File: src/rtl/serial_rx_pkg.sv
// rtl/serial_rx_pkg.sv - shared symbols and FSM states for the CPU print-stream receiver
package InstructionStruct;

    localparam logic [6:0] RX_IDLE_CHAR  = 7'h7F;
    localparam logic [6:0] RX_START_CHAR = 7'h00;

    typedef enum logic [1:0] {
        RX_HUNT,
        RX_IDLE,
        RX_FRAME
    } rx_state_t;

endpackage

File: src/rtl/serial_rx_fifo.sv
// rtl/serial_rx_fifo.sv - first-word-fall-through character FIFO with drop reporting
module char_fifo #(
    parameter int WIDTH = 8,
    parameter int DEPTH = 16
) (
    input  logic                   clk,
    input  logic                   reset,
    input  logic                   push,
    input  logic [WIDTH-1:0]       push_data,
    input  logic                   pop,
    output logic [WIDTH-1:0]       head,
    output logic                   empty,
    output logic [$clog2(DEPTH):0] fill,
    output logic                   drop
);

    localparam int AW = $clog2(DEPTH);

    logic [WIDTH-1:0] mem [DEPTH];
    logic [AW-1:0]    wr_ptr;
    logic [AW-1:0]    rd_ptr;
    logic             full;
    logic             do_push;
    logic             do_pop;

    assign empty   = (fill == '0);
    assign full    = (fill == (AW+1)'(DEPTH));
    assign do_pop  = pop & ~empty;
    // A full FIFO still takes a push when the head leaves in the same cycle.
    assign do_push = push & (~full | do_pop);
    assign drop    = push & ~do_push;
    assign head    = empty ? '0 : mem[rd_ptr];

    always_ff @(posedge clk) begin
        if (do_push) begin
            mem[wr_ptr] <= push_data;
        end
    end

    always_ff @(posedge clk) begin
        if (reset) begin
            wr_ptr <= '0;
            rd_ptr <= '0;
            fill   <= '0;
        end else begin
            if (do_push) begin
                wr_ptr <= wr_ptr + 1'b1;
            end
            if (do_pop) begin
                rd_ptr <= rd_ptr + 1'b1;
            end
            if (do_push && !do_pop) begin
                fill <= fill + 1'b1;
            end else if (!do_push && do_pop) begin
                fill <= fill - 1'b1;
            end
        end
    end

endmodule

File: src/rtl/serial_rx.sv
// rtl/serial_rx.sv - framing receiver for the CPU tx stream feeding a tagged FWFT FIFO
module serial_rx
    import InstructionStruct::*;
#(
    parameter int DEPTH  = 16,
    parameter int CWIDTH = 7
) (
    input  logic                   clk,
    input  logic                   reset,
    input  logic [CWIDTH-1:0]      rx_in,
    output logic [CWIDTH-1:0]      rx_data,
    output logic                   rx_last,
    output logic                   rx_valid,
    input  logic                   rx_ready,
    output logic [$clog2(DEPTH):0] fill,
    output logic [15:0]            msg_count,
    output logic                   overflow,
    output logic                   frame_err
);

    localparam logic [CWIDTH-1:0] IDLE_SYM  = CWIDTH'(RX_IDLE_CHAR);
    localparam logic [CWIDTH-1:0] START_SYM = CWIDTH'(RX_START_CHAR);

    rx_state_t         state;
    logic [CWIDTH-1:0] pend;
    logic              pend_v;
    logic              push;
    logic              push_last;
    logic              end_msg;
    logic              fifo_empty;
    logic              fifo_drop;
    logic [CWIDTH:0]   fifo_head;

    // The held character leaves on whatever symbol follows it; a framing symbol marks it last.
    always_comb begin
        push      = 1'b0;
        push_last = 1'b0;
        end_msg   = 1'b0;
        if (state == RX_FRAME && pend_v) begin
            push = 1'b1;
            if (rx_in == IDLE_SYM || rx_in == START_SYM) begin
                push_last = 1'b1;
                end_msg   = 1'b1;
            end
        end
    end

    char_fifo #(
        .WIDTH (CWIDTH + 1),
        .DEPTH (DEPTH)
    ) u_fifo (
        .clk       (clk),
        .reset     (reset),
        .push      (push),
        .push_data ({push_last, pend}),
        .pop       (rx_ready),
        .head      (fifo_head),
        .empty     (fifo_empty),
        .fill      (fill),
        .drop      (fifo_drop)
    );

    assign rx_valid = ~fifo_empty;
    assign rx_data  = fifo_head[CWIDTH-1:0];
    assign rx_last  = fifo_head[CWIDTH];

    always_ff @(posedge clk) begin
        if (reset) begin
            state     <= RX_HUNT;
            pend      <= '0;
            pend_v    <= 1'b0;
            msg_count <= '0;
            overflow  <= 1'b0;
            frame_err <= 1'b0;
        end else begin
            frame_err <= 1'b0;
            if (fifo_drop) begin
                overflow <= 1'b1;
            end
            if (end_msg) begin
                msg_count <= msg_count + 16'd1;
            end
            case (state)
                RX_HUNT: begin
                    if (rx_in == IDLE_SYM) begin
                        state <= RX_IDLE;
                    end
                end
                RX_IDLE: begin
                    if (rx_in == START_SYM) begin
                        state  <= RX_FRAME;
                        pend_v <= 1'b0;
                    end else if (rx_in != IDLE_SYM) begin
                        frame_err <= 1'b1;
                        state     <= RX_HUNT;
                    end
                end
                RX_FRAME: begin
                    if (rx_in == IDLE_SYM) begin
                        pend_v <= 1'b0;
                        state  <= RX_IDLE;
                    end else if (rx_in == START_SYM) begin
                        frame_err <= 1'b1;
                        pend_v    <= 1'b0;
                    end else begin
                        pend   <= rx_in;
                        pend_v <= 1'b1;
                    end
                end
                default: state <= RX_HUNT;
            endcase
        end
    end

endmodule
File: config.mk
export PLATFORM = asap7
export DESIGN_NAME = serial_rx
export DESIGN_NICKNAME = d
export VERILOG_FILES = /design/src/rtl/serial_rx_pkg.sv /design/src/rtl/serial_rx_fifo.sv /design/src/rtl/serial_rx.sv
export SDC_FILE = /design/constraint.sdc
export NUM_CORES = 1
export LEC_CHECK = 0
export BUFFER_PORTS_ARGS = -buffer_cell BUFx2_ASAP7_75t_R
export CORE_UTILIZATION = 50
export CORNER = BC
export CTS_CLUSTER_SIZE = 28
export DETAILED_ROUTE_END_ITERATION = 16
export PLACE_DENSITY_LB_ADDON = 0.2
export SLEW_MARGIN = 30
export SYNTH_ARGS = -nofsm -noshare
export SYNTH_HDL_FRONTEND = slang
export SYNTH_SLANG_ARGS = --single-unit
File: constraint.sdc
# times in ps, capacitances in fF
create_clock -name clk -period 370 [get_ports clk]
set_clock_uncertainty 20 [all_clocks]
set_input_delay 74 -clock clk [delete_from_list [all_inputs] [get_ports clk]]
set_output_delay 74 -clock clk [all_outputs]
set_load 0.5 [all_outputs]
-- After elaboration in Yosys (flattened, before gate mapping)
Memory sizes are Yosys's and may differ from the RTL's. A register that Yosys moved wholly into a read port is not among the register bits.
Cells that the tools add are included.
- register bits after elaboration: 41
- memory bits (writable): 128
- output and inout port bits: 32
- memories: 1
- memory list (name ; depth ; width ; read ports ; clocked after memory_dff ; write ports ; line ; source):
    u_fifo.mem ; 16 ; 8 ; 1 ; 1 ; 1 ; serial_rx_fifo.sv:19 ; logic [WIDTH-1:0] mem [DEPTH];
- add/sub/neg operators: 5
- equal/unequal tests: 8
- multiplexer cells: 23
- bitwise gates (word level): 9
- reduce and logical (&&, ||, !) cells: 15
- operators by type and width (kind ; number):
    $add A16 B1 Y16 const B ; 1
    $mux W1 ; 12
    $mux W5 ; 2
    $add A4 B1 Y4 const B ; 2
    $mux W4 ; 2
    $mux W8 ; 1
    $eq A7 B7 Y1 const B ; 1
    $logic_not A7 Y1 ; 1
    $ne A7 B7 Y1 const B ; 1
    $mux W2 ; 3
    $add A5 B1 Y5 const B ; 1
    $eq A5 B5 Y1 const B ; 1
    $logic_not A5 Y1 ; 1
    $not A1 Y1 ; 5
    $sub A5 B1 Y5 const B ; 1
    $pmux W1 S2 ; 2
    $pmux W2 S2 ; 1
    $reduce_and A2 Y1 ; 2
    $reduce_bool A2 Y1 ; 2
    $and A1 B1 Y1 ; 3
    $logic_and A1 B1 Y1 ; 3
    $ne A3 B3 Y1 const B ; 1
    $reduce_and A3 Y1 ; 1
    $eq A2 B1 Y1 const B ; 1
    other kinds (8) ; 9

-- Depth between registers and ports, before layout
Gate-level depths: netlist of run 1.
- word-level depth: 9
- mapped depth: 11
- depth with buffers taken out: 9

-- Modules after synthesis
Synthesis of run 1 repeated with hierarchy kept, for this count alone.
- cell total of the unflattened synthesis: 981
- area, all modules: 121.306 um2
- by module, submodules not included (module ; times used ; cells an instance ; area an instance (um2) ; seq. area each (um2)):
    char_fifo ; 1 ; 820 ; 101.258 ; 42.282
    serial_rx ; 1 ; 161 ; 20.048 ; 8.165

-- Least setup slack after synthesis of run 1
OpenSTA, ideal clock, no wires.
- path kind: flip-flop to flip-flop
- start: reg u_fifo.fill[0]
- end: reg u_fifo.fill[3]
- setup time: 15.0 ps
- arrival time: 260.3 ps
- data required time: 335.0 ps
- path slack: 74.7 ps
- stages on the path, launching flop included: 11
- path buffers: 1
- clock period less this slack: 295.3 ps
- path through: DFFHQNx1 > AND5x1 > OR2x2 > AND3x1 > BUFx3 > MAJx2 > FAx1 > AND4x1 > AO33x2 > XNOR2x2 > AND2x2
- word-level cells in the longest chain between the ends: 8
- elaborated cells between the ends (all ways): 16
- RTL lines (element ; line ; source):
    from (decl) ; serial_rx_fifo.sv:13 ; output logic [$clog2(DEPTH):0] fill,
    from (signal assigned) ; serial_rx_fifo.sv:53 ; fill <= fill + 1'b1;
    from (signal assigned) ; serial_rx_fifo.sv:55 ; fill <= fill - 1'b1;
    $logic_not A5 Y1 ; serial_rx_fifo.sv:26 ; assign empty = (fill == '0);
    $not A1 Y1 ; serial_rx_fifo.sv:28 ; assign do_pop = pop & ~empty;
    $and A1 B1 Y1 ; serial_rx_fifo.sv:28 ;
    $or A1 B1 Y1 ; serial_rx_fifo.sv:30 ; assign do_push = push & (~full | do_pop);
    $and A1 B1 Y1 ; serial_rx_fifo.sv:30 ;
    $logic_not A1 Y1 ; serial_rx_fifo.sv:54 ; end else if (!do_push && do_pop) begin
    $logic_and A1 B1 Y1 ; serial_rx_fifo.sv:54 ;
    $reduce_bool A2 Y1 (no line) ; -- ;
Several ways; a longest one is shown, not always the timed one. The select of a mux whose other input is x is not followed.
A chain may end at the register's enable or synchronous reset.

==> results of run 1 <==
[per-stage QoR]
| stage | hold WS, ps | instances |
|---|---|---|
| floorplan | 15.18 | 988 |
| global placement | 16.03 | 1077 |
| detailed placement | 16.30 | 1077 |
| CTS | 10.89 | 1109 |
| global route | 8.585 | 1109 |
| finish | 12.78 | 1109 |
[worst min-delay path by stage]
stage | to | cells after the start | start | slack (ps)
3_3_place_gp | u_fifo.mem[7][5] | 1 | u_fifo.mem[7][5] | 16
6_report | pend[4] | 2 | rx_in[4] | 13
3_5_place_dp | u_fifo.mem[7][2] | 1 | u_fifo.mem[7][2] | 16
5_1_grt | pend[4] | 2 | rx_in[4] | 9
4_1_cts | pend[4] | 2 | rx_in[4] | 11
2_1_floorplan | u_fifo.mem[7][0] | 1 | u_fifo.mem[7][0] | 15
[final cells by class]
class	count	area [um2]	share of cell area, %
clock inverters	10	1.662	1.248
multi-input cells	634	63.74	47.87
inverters	103	4.549	3.416
well taps	116	3.383	2.540
flip-flops and latches	173	50.51	37.92
clock buffers	22	4.943	3.711
repair buffers	51	4.389	3.295
[power groups by stage]
| stage | Clock [mW] | Sequential [mW] | Combinational (mW) |
|---|---|---|---|
| 3_3_place_gp | 0 | 0.768 | 0.511 |
| 2_1_floorplan | 0 | 0.766 | 0.408 |
| 3_5_place_dp | 0 | 0.769 | 0.510 |
| 6_report | 0.707 | 0.745 | 0.511 |
| 4_1_cts | 0.712 | 0.744 | 0.512 |
| 5_1_grt | 0.733 | 0.746 | 0.533 |
[cell families (layout without fill, tap and decap cells)]
group | Yosys count | after routing
flops | 173 | 173
compound gates | 269 | 269
buf+inv | 181 | 186
xor+xnor | 7 | 7
simple gates | 356 | 356
fa+ha+maj | 2 | 2
[registers in the layout, summed over array words and instances (netlist names), named ones only]
name           flops
u_fifo.rd_ptr      4
u_fifo.wr_ptr      4
state              2
frame_err          1
msg_count         16
u_fifo.mem       128
pend               7
overflow           1
pend_v             1
u_fifo.fill        5
[placed cells by master, fill, tap and decap left out, types with 12 or more instances in the layout]
master,n
OA21x2_ASAP7_75t_R,48
DFFHQNx1_ASAP7_75t_R,170
NAND2x1_ASAP7_75t_R,106
NOR2x1_ASAP7_75t_R,31
BUFx2_ASAP7_75t_R,41
OA211x2_ASAP7_75t_R,68
AND3x1_ASAP7_75t_R,36
BUFx10_ASAP7_75t_R,17
OR4x1_ASAP7_75t_R,13
AO21x1_ASAP7_75t_R,49
AOI21x1_ASAP7_75t_R,87
OAI21x1_ASAP7_75t_R,12
INVx1_ASAP7_75t_R,100
OR3x1_ASAP7_75t_R,45
AND2x2_ASAP7_75t_R,90
[routing by layer]
metal	part of all wire (%)	global-route usage (%)	up-vias
M1	-	-	3293
M2	44	23.26	4560
M3	48	18.45	295
M4	5.9	2.285	33
M5	1.1	1.529	0
M6	0	0	0
M7	0	0	-
[timing repair]
action | 4_1_cts | 5_1_grt
endpoints found under the setup margin | 0 | 8
hold buffers | 0 | 0
setup buffers | 0 | 0
resized for setup | 0 | 4
==> qor.log, run 1 <==
qor: synth.netlist.area_leader.share 40.45%
qor: finish.fillers 1321
qor: pwr.power.total 1.963 mW
qor: setup_path.timing.reg2reg.setup_slack 62 ps
qor: synth.synth.top_cells.by_area DFFHQNx1_ASAP7_75t_R (40%), AOI21x1_ASAP7_75t_R (8.1%), NAND2x1_ASAP7_75t_R (7.4%)
qor: global_route.grt_first_pass_wirelength 3.793 mm
qor: clock_network.clock_tree.root_cell BUFx4_ASAP7_75t_R
qor: timing.min_period 365.2 ps
qor: synth.yosys.area_share.simple 26.20%
qor: synth.synthesis.area_per_instance 0.1262 um2
qor: finish.nets 991
qor: pwr.internal-power 1.424 mW
qor: run.cap_violations 0
qor: finish.drive_gt1_share 32.23%
qor: clock_network.ctsLongestPathBuffers 2
qor: clock_network.clock-sinks 173
qor: synth.ys_ff_latch 173
qor: detailed_routing.postRouteAntennaNets 0
qor: synth.share_of_synthesized_area_occupied_by_flip_flops_and_latches 40.45%
qor: synth.synth-async-reset-ratio 0%
qor: setup_path.worst_setup_path_endpoint rx_data[2]
qor: timing.fin_setup_tns 0 ps
qor: synth.syn-instance-count 988
qor: timing.fmaxAchievable 2.738 GHz
qor: pwr.sequentialPowerShare 38.0%
qor: timing.finalHoldViolCount 0
qor: status.status finished, final reports clean
qor: pwr.clock_power_share 36.0%
qor: detailed_routing.route.vias.total 8181
qor: timing.final-max-slew-violation-count 0
qor: clock_network.clock_tree.htree_level_count 4
qor: synth.synthAdderAreaFrac 0.2689%
qor: setup_path.start_kind register
qor: synth.synth_common_cells DFFHQNx1_ASAP7_75t_R (173), NAND2x1_ASAP7_75t_R (106), INVx1_ASAP7_75t_R (101), AND2x2_ASAP7_75t_R (90), AOI21x1_ASAP7_75t_R (87)
qor: die.die_area 316.6 um2
qor: synth.yosysUniqueCellTypes 35
qor: detailed_routing.totalWireLength 2.426 mm
qor: setup_path.crit_path_cell_trace BUFx24 > OA211x2 > OR3x1 > AND3x1 > AO21x1 > BUFx2
qor: synth.yosys.area.top_type DFFHQNx1_ASAP7_75t_R
qor: setup_path.reg2reg_to u_fifo.fill[3]
qor: setup_path.setup.worst_path.end_class output port
qor: clock_network.tritoncts.num_buffers 17
qor: timing.finalSetupViolations 0
qor: setup_path.worst-path-max-fanout 55
qor: timing.layout_worst_path_cycle_share 98.71%
qor: global_route.global_route.overflow_total 0
qor: detailed_routing.detailroute.wirelength.m3 1.176 mm
qor: placed_design.place_hpwl 1.624 mm
qor: pwr.switchingPower 0.5388 mW
qor: timing.tightest_slew 149.0 ps
qor: synth.postSynthNetCount 999
qor: synth.yosysWarnings 1
qor: synth.ys.flop_type DFFHQNx1_ASAP7_75t_R
qor: setup_path.critical_path.top_delay_family flip-flops
qor: setup_path.r2r_cells 9
qor: placed_design.port_buffers 41
qor: pwr.power.switching_fraction 27.45%
qor: die.ioPinCount 42
qor: pwr.power_per_cell_area 14740 nW/um2
qor: synth.synth_compound_area_share 23.74%
qor: pwr.total_leakage_power 95.11 nW
qor: min_path.worstHoldPathType in -> reg
qor: global_route.gr-usage-all-layers 9.334%
qor: setup_path.timing.critical_path.buf_inv 2
qor: timing.setup_repair_after_global_routing_missed_its_margin no
qor: setup_path.timing.critical_path.required 276 ps
qor: synth.synth_comb_area_leader simple AND/OR/NAND/NOR gates
qor: placed_design.postPlaceCellArea 126.5 um2
qor: clock_network.worstSkewPairLatency 64 ps
qor: finish.antenna_cells 0
qor: setup_path.cp_slowest_cell DFFHQNx3_ASAP7_75t_R
qor: synth.post-synth-top-count-cell DFFHQNx1_ASAP7_75t_R
qor: setup_path.setup.worst_path.class reg -> out
qor: clock_network.clk_pin_slew 15 ps
qor: timing.setup_ws 4.782 ps
qor: detailed_routing.drc 0
qor: die.core-area 246.1 um2
qor: detailed_routing.wl_m2 1.077 mm
qor: die.fp-row-count 58
qor: clock_network.tritoncts_clock_tree done
qor: setup_path.arrival 271 ps
qor: global_route.grt_pass1_vias 7374
qor: finish.synth_to_final_area_change 6.781%
qor: detailed_routing.post_drt_via_cell_ratio 7.377
qor: detailed_routing.post_drt_wl_per_cell 2.188 um
qor: synth.synth_xor_area_share 0.9002%
qor: finish.postLayoutCoreUtil 54.12%
qor: die.die_width 17.79 um
qor: placed_design.routabilityCongestion 0.5472
qor: detailed_routing.route.m4.wl 144 um
qor: detailed_routing.drt-initial-drc-count 187
qor: pwr.comb_power_share 26.0%
qor: die.effective_utilization_at_floorplan 50.68%
qor: setup_path.timing.critical_path.depth 6
qor: placed_design.dp_slack 53.53 ps
qor: global_route.grt_start_max_net_pins 56
qor: setup_path.worst_path_largest_cell_delay 60 ps
qor: die.chipHeight 17.79 um
qor: finish.final_design_area_no_fill 133.2 um2
qor: pwr.ir_worst_vdd 0.005582 V
qor: timing.timing.max_slew.rel_slack 53.45%
qor: setup_path.timing.rr.start u_fifo.fill[2]
qor: synth.mappedNetlistArea 124.7 um2
qor: detailed_routing.detailedRoute.firstPassIterationCount 3
Note: power is estimated with default switching activity, not from simulation.
==> run 2: changes to the inputs <==
--- a/config.mk
+++ b/config.mk
@@ -6,6 +6,7 @@
 export NUM_CORES = 1
 export LEC_CHECK = 0
 export BUFFER_PORTS_ARGS = -buffer_cell BUFx2_ASAP7_75t_R
+export CORE_ASPECT_RATIO = 0.75
 export CORE_UTILIZATION = 50
 export CORNER = BC
 export CTS_CLUSTER_SIZE = 28
==> run 2 against run 1 <==
Worst setup slack improved by 2.3 ps. Total power shrank 1.1%. Cell area is 0.59% lower. Largest cell class unchanged. Final cell count decreased by 1.1%. Via count grew 1.4%. Clock power decreased by 6.6%. Global-route usage rose by 0.16 points. Sequential share of layout area up 0.25 points. Fmax rose by 0.64%. Combinational power rose by 4.9%. Critical path depth grew 2.
==> qor.log, run 2 (same netlist as run 1, synthesis figures left out) <==
qor: status.status finished, final reports clean
qor: finish.final_design_area_no_fill 132.4 um2
qor: finish.top_library_cells_by_usage_in_the_layout_fill_and_taps_aside DFFHQNx1_ASAP7_75t_R (168), NAND2x1_ASAP7_75t_R (106), INVx1_ASAP7_75t_R (100)
qor: finish.drive_gt1_share 32.70%
qor: pwr.clock_power_share 34.0%
qor: timing.fmaxAchievable 2.756 GHz
qor: die.ioPinCount 42
qor: finish.antenna_cells 0
qor: detailed_routing.drc 0
qor: setup_path.setup.worst_path.end_class output port
qor: detailed_routing.post_drt_via_cell_ratio 7.564
qor: finish.nets 996
qor: die.die_area 317.2 um2
qor: timing.finalHoldViolCount 0
qor: timing.finalSetupViolations 0
qor: pwr.switchingPower 0.5088 mW
qor: pwr.ir_worst_vdd 0.004414 V
qor: setup_path.critical_path.top_delay_family buffers and inverters
qor: setup_path.cp_slowest_cell DFFHQNx3_ASAP7_75t_R
qor: pwr.power.switching_fraction 26.20%
qor: detailed_routing.postRouteAntennaNets 0
qor: clock_network.clk_pin_slew 12 ps
qor: run.cap_violations 0
qor: placed_design.port_buffers 41
qor: timing.min_period 362.9 ps
qor: clock_network.tritoncts.num_buffers 17
qor: pwr.internal-power 1.433 mW
qor: global_route.global_route.overflow_total 0
qor: finish.largest_register_ffs 128
qor: setup_path.setup.worst_path.class reg -> out
qor: clock_network.tritoncts_clock_tree done
qor: pwr.power_per_cell_area 14670 nW/um2
qor: clock_network.postCtsHoldBufs 0
qor: global_route.grt_first_pass_wirelength 3.769 mm
qor: global_route.grt_start_max_net_pins 81
qor: setup_path.timing.critical_path.buf_inv 3
qor: timing.timing.max_slew.rel_slack 53.31%
qor: setup_path.worst-path-max-fanout 36
qor: die.chipHeight 15.68 um
qor: clock_network.clock-sinks 173
qor: placed_design.postPlaceCellArea 125.9 um2
qor: pwr.power.total 1.942 mW
qor: timing.setup_repair_after_global_routing_missed_its_margin yes
qor: timing.layout_worst_path_cycle_share 98.08%
qor: finish.mostFrequentLayoutCell DFFHQNx1_ASAP7_75t_R
qor: global_route.grt_pass1_vias 7238
qor: placed_design.routabilityCongestion 0.5923
qor: finish.largest_registers u_fifo.mem: 128 flops, msg_count: 16 flops, pend: 7 flops
qor: detailed_routing.route.vias.total 8298
qor: timing.tightest_slew 149.4 ps
qor: clock_network.worstSkewPairLatency 64 ps
qor: pwr.total_leakage_power 96.02 nW
qor: setup_path.arrival 269 ps
qor: detailed_routing.drt-initial-drc-count 236
qor: die.die_width 20.24 um
qor: die.core-area 245.7 um2
qor: placed_design.place_hpwl 1.654 mm
qor: timing.final-max-slew-violation-count 0
qor: clock_network.clock_tree.root_cell BUFx4_ASAP7_75t_R
qor: setup_path.start_kind register
qor: global_route.gr-usage-all-layers 9.497%
qor: detailed_routing.detailedRoute.firstPassIterationCount 4
qor: setup_path.timing.critical_path.required 276 ps
qor: finish.fillers 1271
qor: setup_path.worst_path_largest_cell_delay 52 ps
qor: pwr.comb_power_share 27.6%
qor: detailed_routing.post_drt_wl_per_cell 2.242 um
qor: finish.synth_to_final_area_change 6.149%
qor: setup_path.crit_path_cell_trace BUFx3 > BUFx10 > NAND2x1 > OA211x2 > OR3x1 > AND3x1 > AO21x1 > BUFx2
qor: pwr.sequentialPowerShare 38.4%
qor: clock_network.clock_tree.htree_level_count 4
qor: detailed_routing.totalWireLength 2.459 mm
qor: clock_network.ctsLongestPathBuffers 2
qor: die.effective_utilization_at_floorplan 50.77%
qor: die.fp-row-count 50
qor: min_path.worstHoldPathType in -> reg
qor: finish.top_register_by_number_of_flip_flops u_fifo.mem
[run 2: cell type report]
cell class / count / area, um2 / share of cell area [%]
inverter: 103 / 4.549 / 3.436
clock buffer: 30 / 5.424 / 4.097
clock inverter: 1 / 0.1021 / 0.07709
tap: 100 / 2.916 / 2.203
timing repair buffer: 56 / 5.059 / 3.822
sequential: 173 / 50.53 / 38.17
multi-input combinational: 634 / 63.80 / 48.19
[run 2: worst paths after layout]
| path | cells after the start | slack (ps) | start | end |
|---|---|---|---|---|
| worst max-delay path | 8 | 7 | register | rx_data[5] |
| worst min-delay path | 2 | 12 | reset | u_fifo.wr_ptr[3] |
| worst max register to register | 9 | 64 | u_fifo.fill[1] | u_fifo.fill[3] |
| worst min register to register | 1 | 16 | u_fifo.mem[7][3] | u_fifo.mem[7][3] |
[run 2: power by group through the flow]
stage / Sequential [mW] / Clock (mW) / Combinational (mW)
finish: 0.747 / 0.660 / 0.536
global route: 0.746 / 0.688 / 0.553
CTS: 0.745 / 0.664 / 0.517
detailed placement: 0.771 / 0 / 0.511
global placement: 0.770 / 0 / 0.511
floorplan: 0.766 / 0 / 0.408
[run 2: metal layers]
metal	GRT usage (%)	routed length, um
M3	17.64	1139
M4	2.249	160
M5	2.039	60
M2	24.44	1098
M6	0	0
M7	0	0
[run 2: through the flow]
stage | setup TNS (ps) | utilization (%) | hold slack (ps) | std cells | worst slack, ps
after floorplan | 0 | - | 15.18 | 988 | 74.68
after global placement | 0 | 51.23 | 16.01 | 1060 | 51.89
after detailed placement | 0 | 51.23 | 16.26 | 1060 | 51.57
after CTS | 0 | 53.55 | 10.43 | 1093 | 1.730
after global routing | -0.1531 | 53.89 | 8.426 | 1097 | -0.1531
final | 0 | 53.89 | 12.11 | 1097 | 7.092
[run 2: repair_timing]
action	4_1_cts	5_1_grt
pin swaps	0	12
gates resized for setup	1	8
setup endpoints to repair	8	8
setup buffers	2	3
cloned	0	1
==> run 3: changes to the inputs <==
--- a/config.mk
+++ b/config.mk
@@ -9,6 +9,7 @@
 export CORE_ASPECT_RATIO = 0.75
 export CORE_UTILIZATION = 50
 export CORNER = BC
+export CTS_BUF_LIST = BUFx4_ASAP7_75t_R BUFx8_ASAP7_75t_R
 export CTS_CLUSTER_SIZE = 28
 export DETAILED_ROUTE_END_ITERATION = 16
 export PLACE_DENSITY_LB_ADDON = 0.2
==> run 3 against run 2 <==
Critical path depth fell by 2. Final cell count down 0.18%. Sequential share of layout area grew 0.35 points. Clock power down 17%. Worst setup slack improved by 2.5 ps. Combinational power shrank 2%. Global-route usage about the same. Critical endpoint is now rx_last.
==> qor.log, run 3 (same netlist as run 1, synthesis figures left out) <==
qor: setup_path.timing.critical_path.buf_inv 2
qor: run.cap_violations 0
qor: die.effective_utilization_at_floorplan 50.77%
qor: setup_path.worst-path-max-fanout 8
qor: detailed_routing.wl_m2 1.108 mm
qor: detailed_routing.postRouteAntennaNets 0
qor: die.chipHeight 15.68 um
qor: pwr.switchingPower 0.4927 mW
qor: die.die_area 317.2 um2
qor: global_route.global_route.overflow_total 0
qor: finish.largest_register_ffs 128
qor: die.core-area 245.7 um2
qor: pwr.total_leakage_power 94.10 nW
qor: detailed_routing.drc 0
qor: clock_network.ctsLongestPathBuffers 2
qor: timing.fmaxAchievable 2.775 GHz
qor: setup_path.setup.worst_path.end_class output port
qor: finish.top_register_by_number_of_flip_flops u_fifo.mem
qor: setup_path.cp_slowest_cell DFFHQNx1_ASAP7_75t_R
qor: finish.postLayoutCoreUtil 53.36%
qor: finish.fin_cells 1095
qor: timing.timing.max_slew.rel_slack 53.53%
qor: die.ioPinCount 42
qor: detailed_routing.post_drt_wl_per_cell 2.242 um
qor: finish.final_design_area_no_fill 131.1 um2
qor: placed_design.placed_cells 1060
qor: finish.antenna_cells 0
qor: finish.nets 994
qor: timing.final-max-slew-violation-count 0
qor: setup_path.arrival 266 ps
qor: min_path.worstHoldPathType in -> reg
qor: finish.largest_registers u_fifo.mem: 128 flops, msg_count: 16 flops, pend: 7 flops
qor: timing.finalHoldViolCount 0
qor: die.die_width 20.24 um
qor: placed_design.dp_slack 51.57 ps
qor: clock_network.clock_tree.htree_level_count 4
qor: pwr.comb_power_share 28.7%
qor: global_route.gr-usage-all-layers 9.457%
qor: detailed_routing.route.m4.wl 144 um
qor: finish.top_library_cells_by_usage_in_the_layout_fill_and_taps_aside DFFHQNx1_ASAP7_75t_R (170), NAND2x1_ASAP7_75t_R (106), INVx1_ASAP7_75t_R (100)
qor: setup_path.critical_path.top_delay_family simple AND/OR/NAND/NOR gates
qor: timing.tightest_slew 148.7 ps
qor: detailed_routing.detailroute.wirelength.m3 1.150 mm
qor: timing.finalSetupViolations 0
qor: setup_path.timing.critical_path.depth 6
qor: finish.drive_gt1_share 32.36%
qor: pwr.internal-power 1.326 mW
qor: timing.setup_repair_after_global_routing_missed_its_margin no
qor: pwr.sequentialPowerShare 40.9%
qor: timing.fin_setup_tns 0 ps
qor: clock_network.tritoncts_clock_tree done
qor: pwr.power.switching_fraction 27.09%
qor: die.fp-row-count 50
qor: setup_path.start_kind register
qor: clock_network.tritoncts.num_buffers 17
qor: detailed_routing.drt-initial-drc-count 178
qor: detailed_routing.totalWireLength 2.455 mm
qor: clock_network.clock_tree.root_cell BUFx4_ASAP7_75t_R
qor: detailed_routing.detailedRoute.firstPassIterationCount 4
qor: pwr.clock_power_share 30.3%
qor: setup_path.r2r_cells 9
qor: setup_path.setup.worst_path.class reg -> out
qor: finish.mostFrequentLayoutCell DFFHQNx1_ASAP7_75t_R
qor: detailed_routing.route.vias.total 8339
qor: finish.synth_to_final_area_change 5.120%
qor: global_route.grt_start_max_net_pins 81
qor: placed_design.port_buffers 41
qor: setup_path.crit_path_cell_trace AND5x1 > INVx1 > AND2x2 > OA211x2 > AO21x1 > BUFx2
qor: timing.min_period 360.4 ps
qor: timing.finalHoldWorstSlack 15.49 ps
qor: setup_path.timing.critical_path.required 276 ps
qor: min_path.min_delay_path_depth 2
qor: global_route.grt_first_pass_wirelength 3.768 mm
qor: placed_design.postPlaceCellArea 125.9 um2
qor: clock_network.worstSkewPairLatency 60 ps
qor: clock_network.clk_pin_slew 14 ps
qor: clock_network.clock-sinks 173
qor: pwr.power.total 1.819 mW
qor: timing.layout_worst_path_cycle_share 97.40%
qor: placed_design.routabilityCongestion 0.5923
qor: setup_path.worst_path_largest_cell_delay 51 ps
qor: status.status finished, final reports clean
qor: timing.setup_ws 9.607 ps
qor: placed_design.place_hpwl 1.654 mm
qor: detailed_routing.post_drt_via_cell_ratio 7.616
qor: global_route.grt_pass1_vias 7259
qor: pwr.power_per_cell_area 13870 nW/um2
qor: pwr.ir_worst_vdd 0.003918 V
## run 3: cell count changes in the layout (fill, tap and decap cells not counted), moves of 2 or more
cell                  before  now
BUFx8_ASAP7_75t_R          0   22
DFFHQNx2_ASAP7_75t_R       4    2
BUFx4f_ASAP7_75t_R         6    0
INVx2_ASAP7_75t_R          3    6
DFFHQNx1_ASAP7_75t_R     168  170
BUFx10_ASAP7_75t_R        17    0
BUFx2_ASAP7_75t_R         44   41
BUFx4_ASAP7_75t_R          1    4
BUFx12_ASAP7_75t_R         3    0
## run 3: timing repair
item,CTS,global route
pin swaps,0,12
hold buffers,0,0
cloned,0,1
gates resized for setup,0,3
setup buffers,2,1
setup endpoints to repair,8,8
## run 3: power groups by stage
stage | clock network [mW] | logic [mW] | registers (mW)
floorplan | 0 | 0.408 | 0.766
global placement | 0 | 0.511 | 0.770
detailed placement | 0 | 0.511 | 0.771
CTS | 0.555 | 0.517 | 0.743
global route | 0.576 | 0.541 | 0.745
finish | 0.551 | 0.523 | 0.745
## run 3: per-layer routing
| metal | part of all wire (%) | track usage, % |
|---|---|---|
| M6 | 0 | 0 |
| M7 | 0 | 0 |
| M3 | 47 | 17.64 |
| M5 | 2.1 | 2.039 |
| M2 | 45 | 24.43 |
| M4 | 5.9 | 2.028 |
## run 3: worst reg2reg max path, stage by stage, from the launching register on
cell                  delay, ps
DFFHQNx1_ASAP7_75t_R         51
AND5x1_ASAP7_75t_R           41
OR2x2_ASAP7_75t_R            24
AND3x1_ASAP7_75t_R           39
MAJx2_ASAP7_75t_R            27
FAx1_ASAP7_75t_R             17
AND4x1_ASAP7_75t_R           20
AO33x2_ASAP7_75t_R           27
XNOR2x2_ASAP7_75t_R          21
AND2x2_ASAP7_75t_R           14
## run 3: layout make-up
cell class                      count  area [um2]
Tap cell                          100       2.916
Clock inverter                      5      0.3645
Clock buffer                       26       4.257
Inverter                          103       4.549
Sequential cell                   173       50.51
Timing Repair Buffer               54       4.768
Fill cell                        1296       114.6
Multi-Input combinational cell    634       63.74
## run 3: final timing paths
| check | from | to | slack (ps) |
|---|---|---|---|
| max | u_fifo.fill[2] | rx_last | 10 |
| min | reset | u_fifo.wr_ptr[3] | 15 |
| max reg2reg | u_fifo.fill[2] | u_fifo.fill[3] | 62 |
| min reg2reg | u_fifo.mem[7][3] | u_fifo.mem[7][3] | 16 |
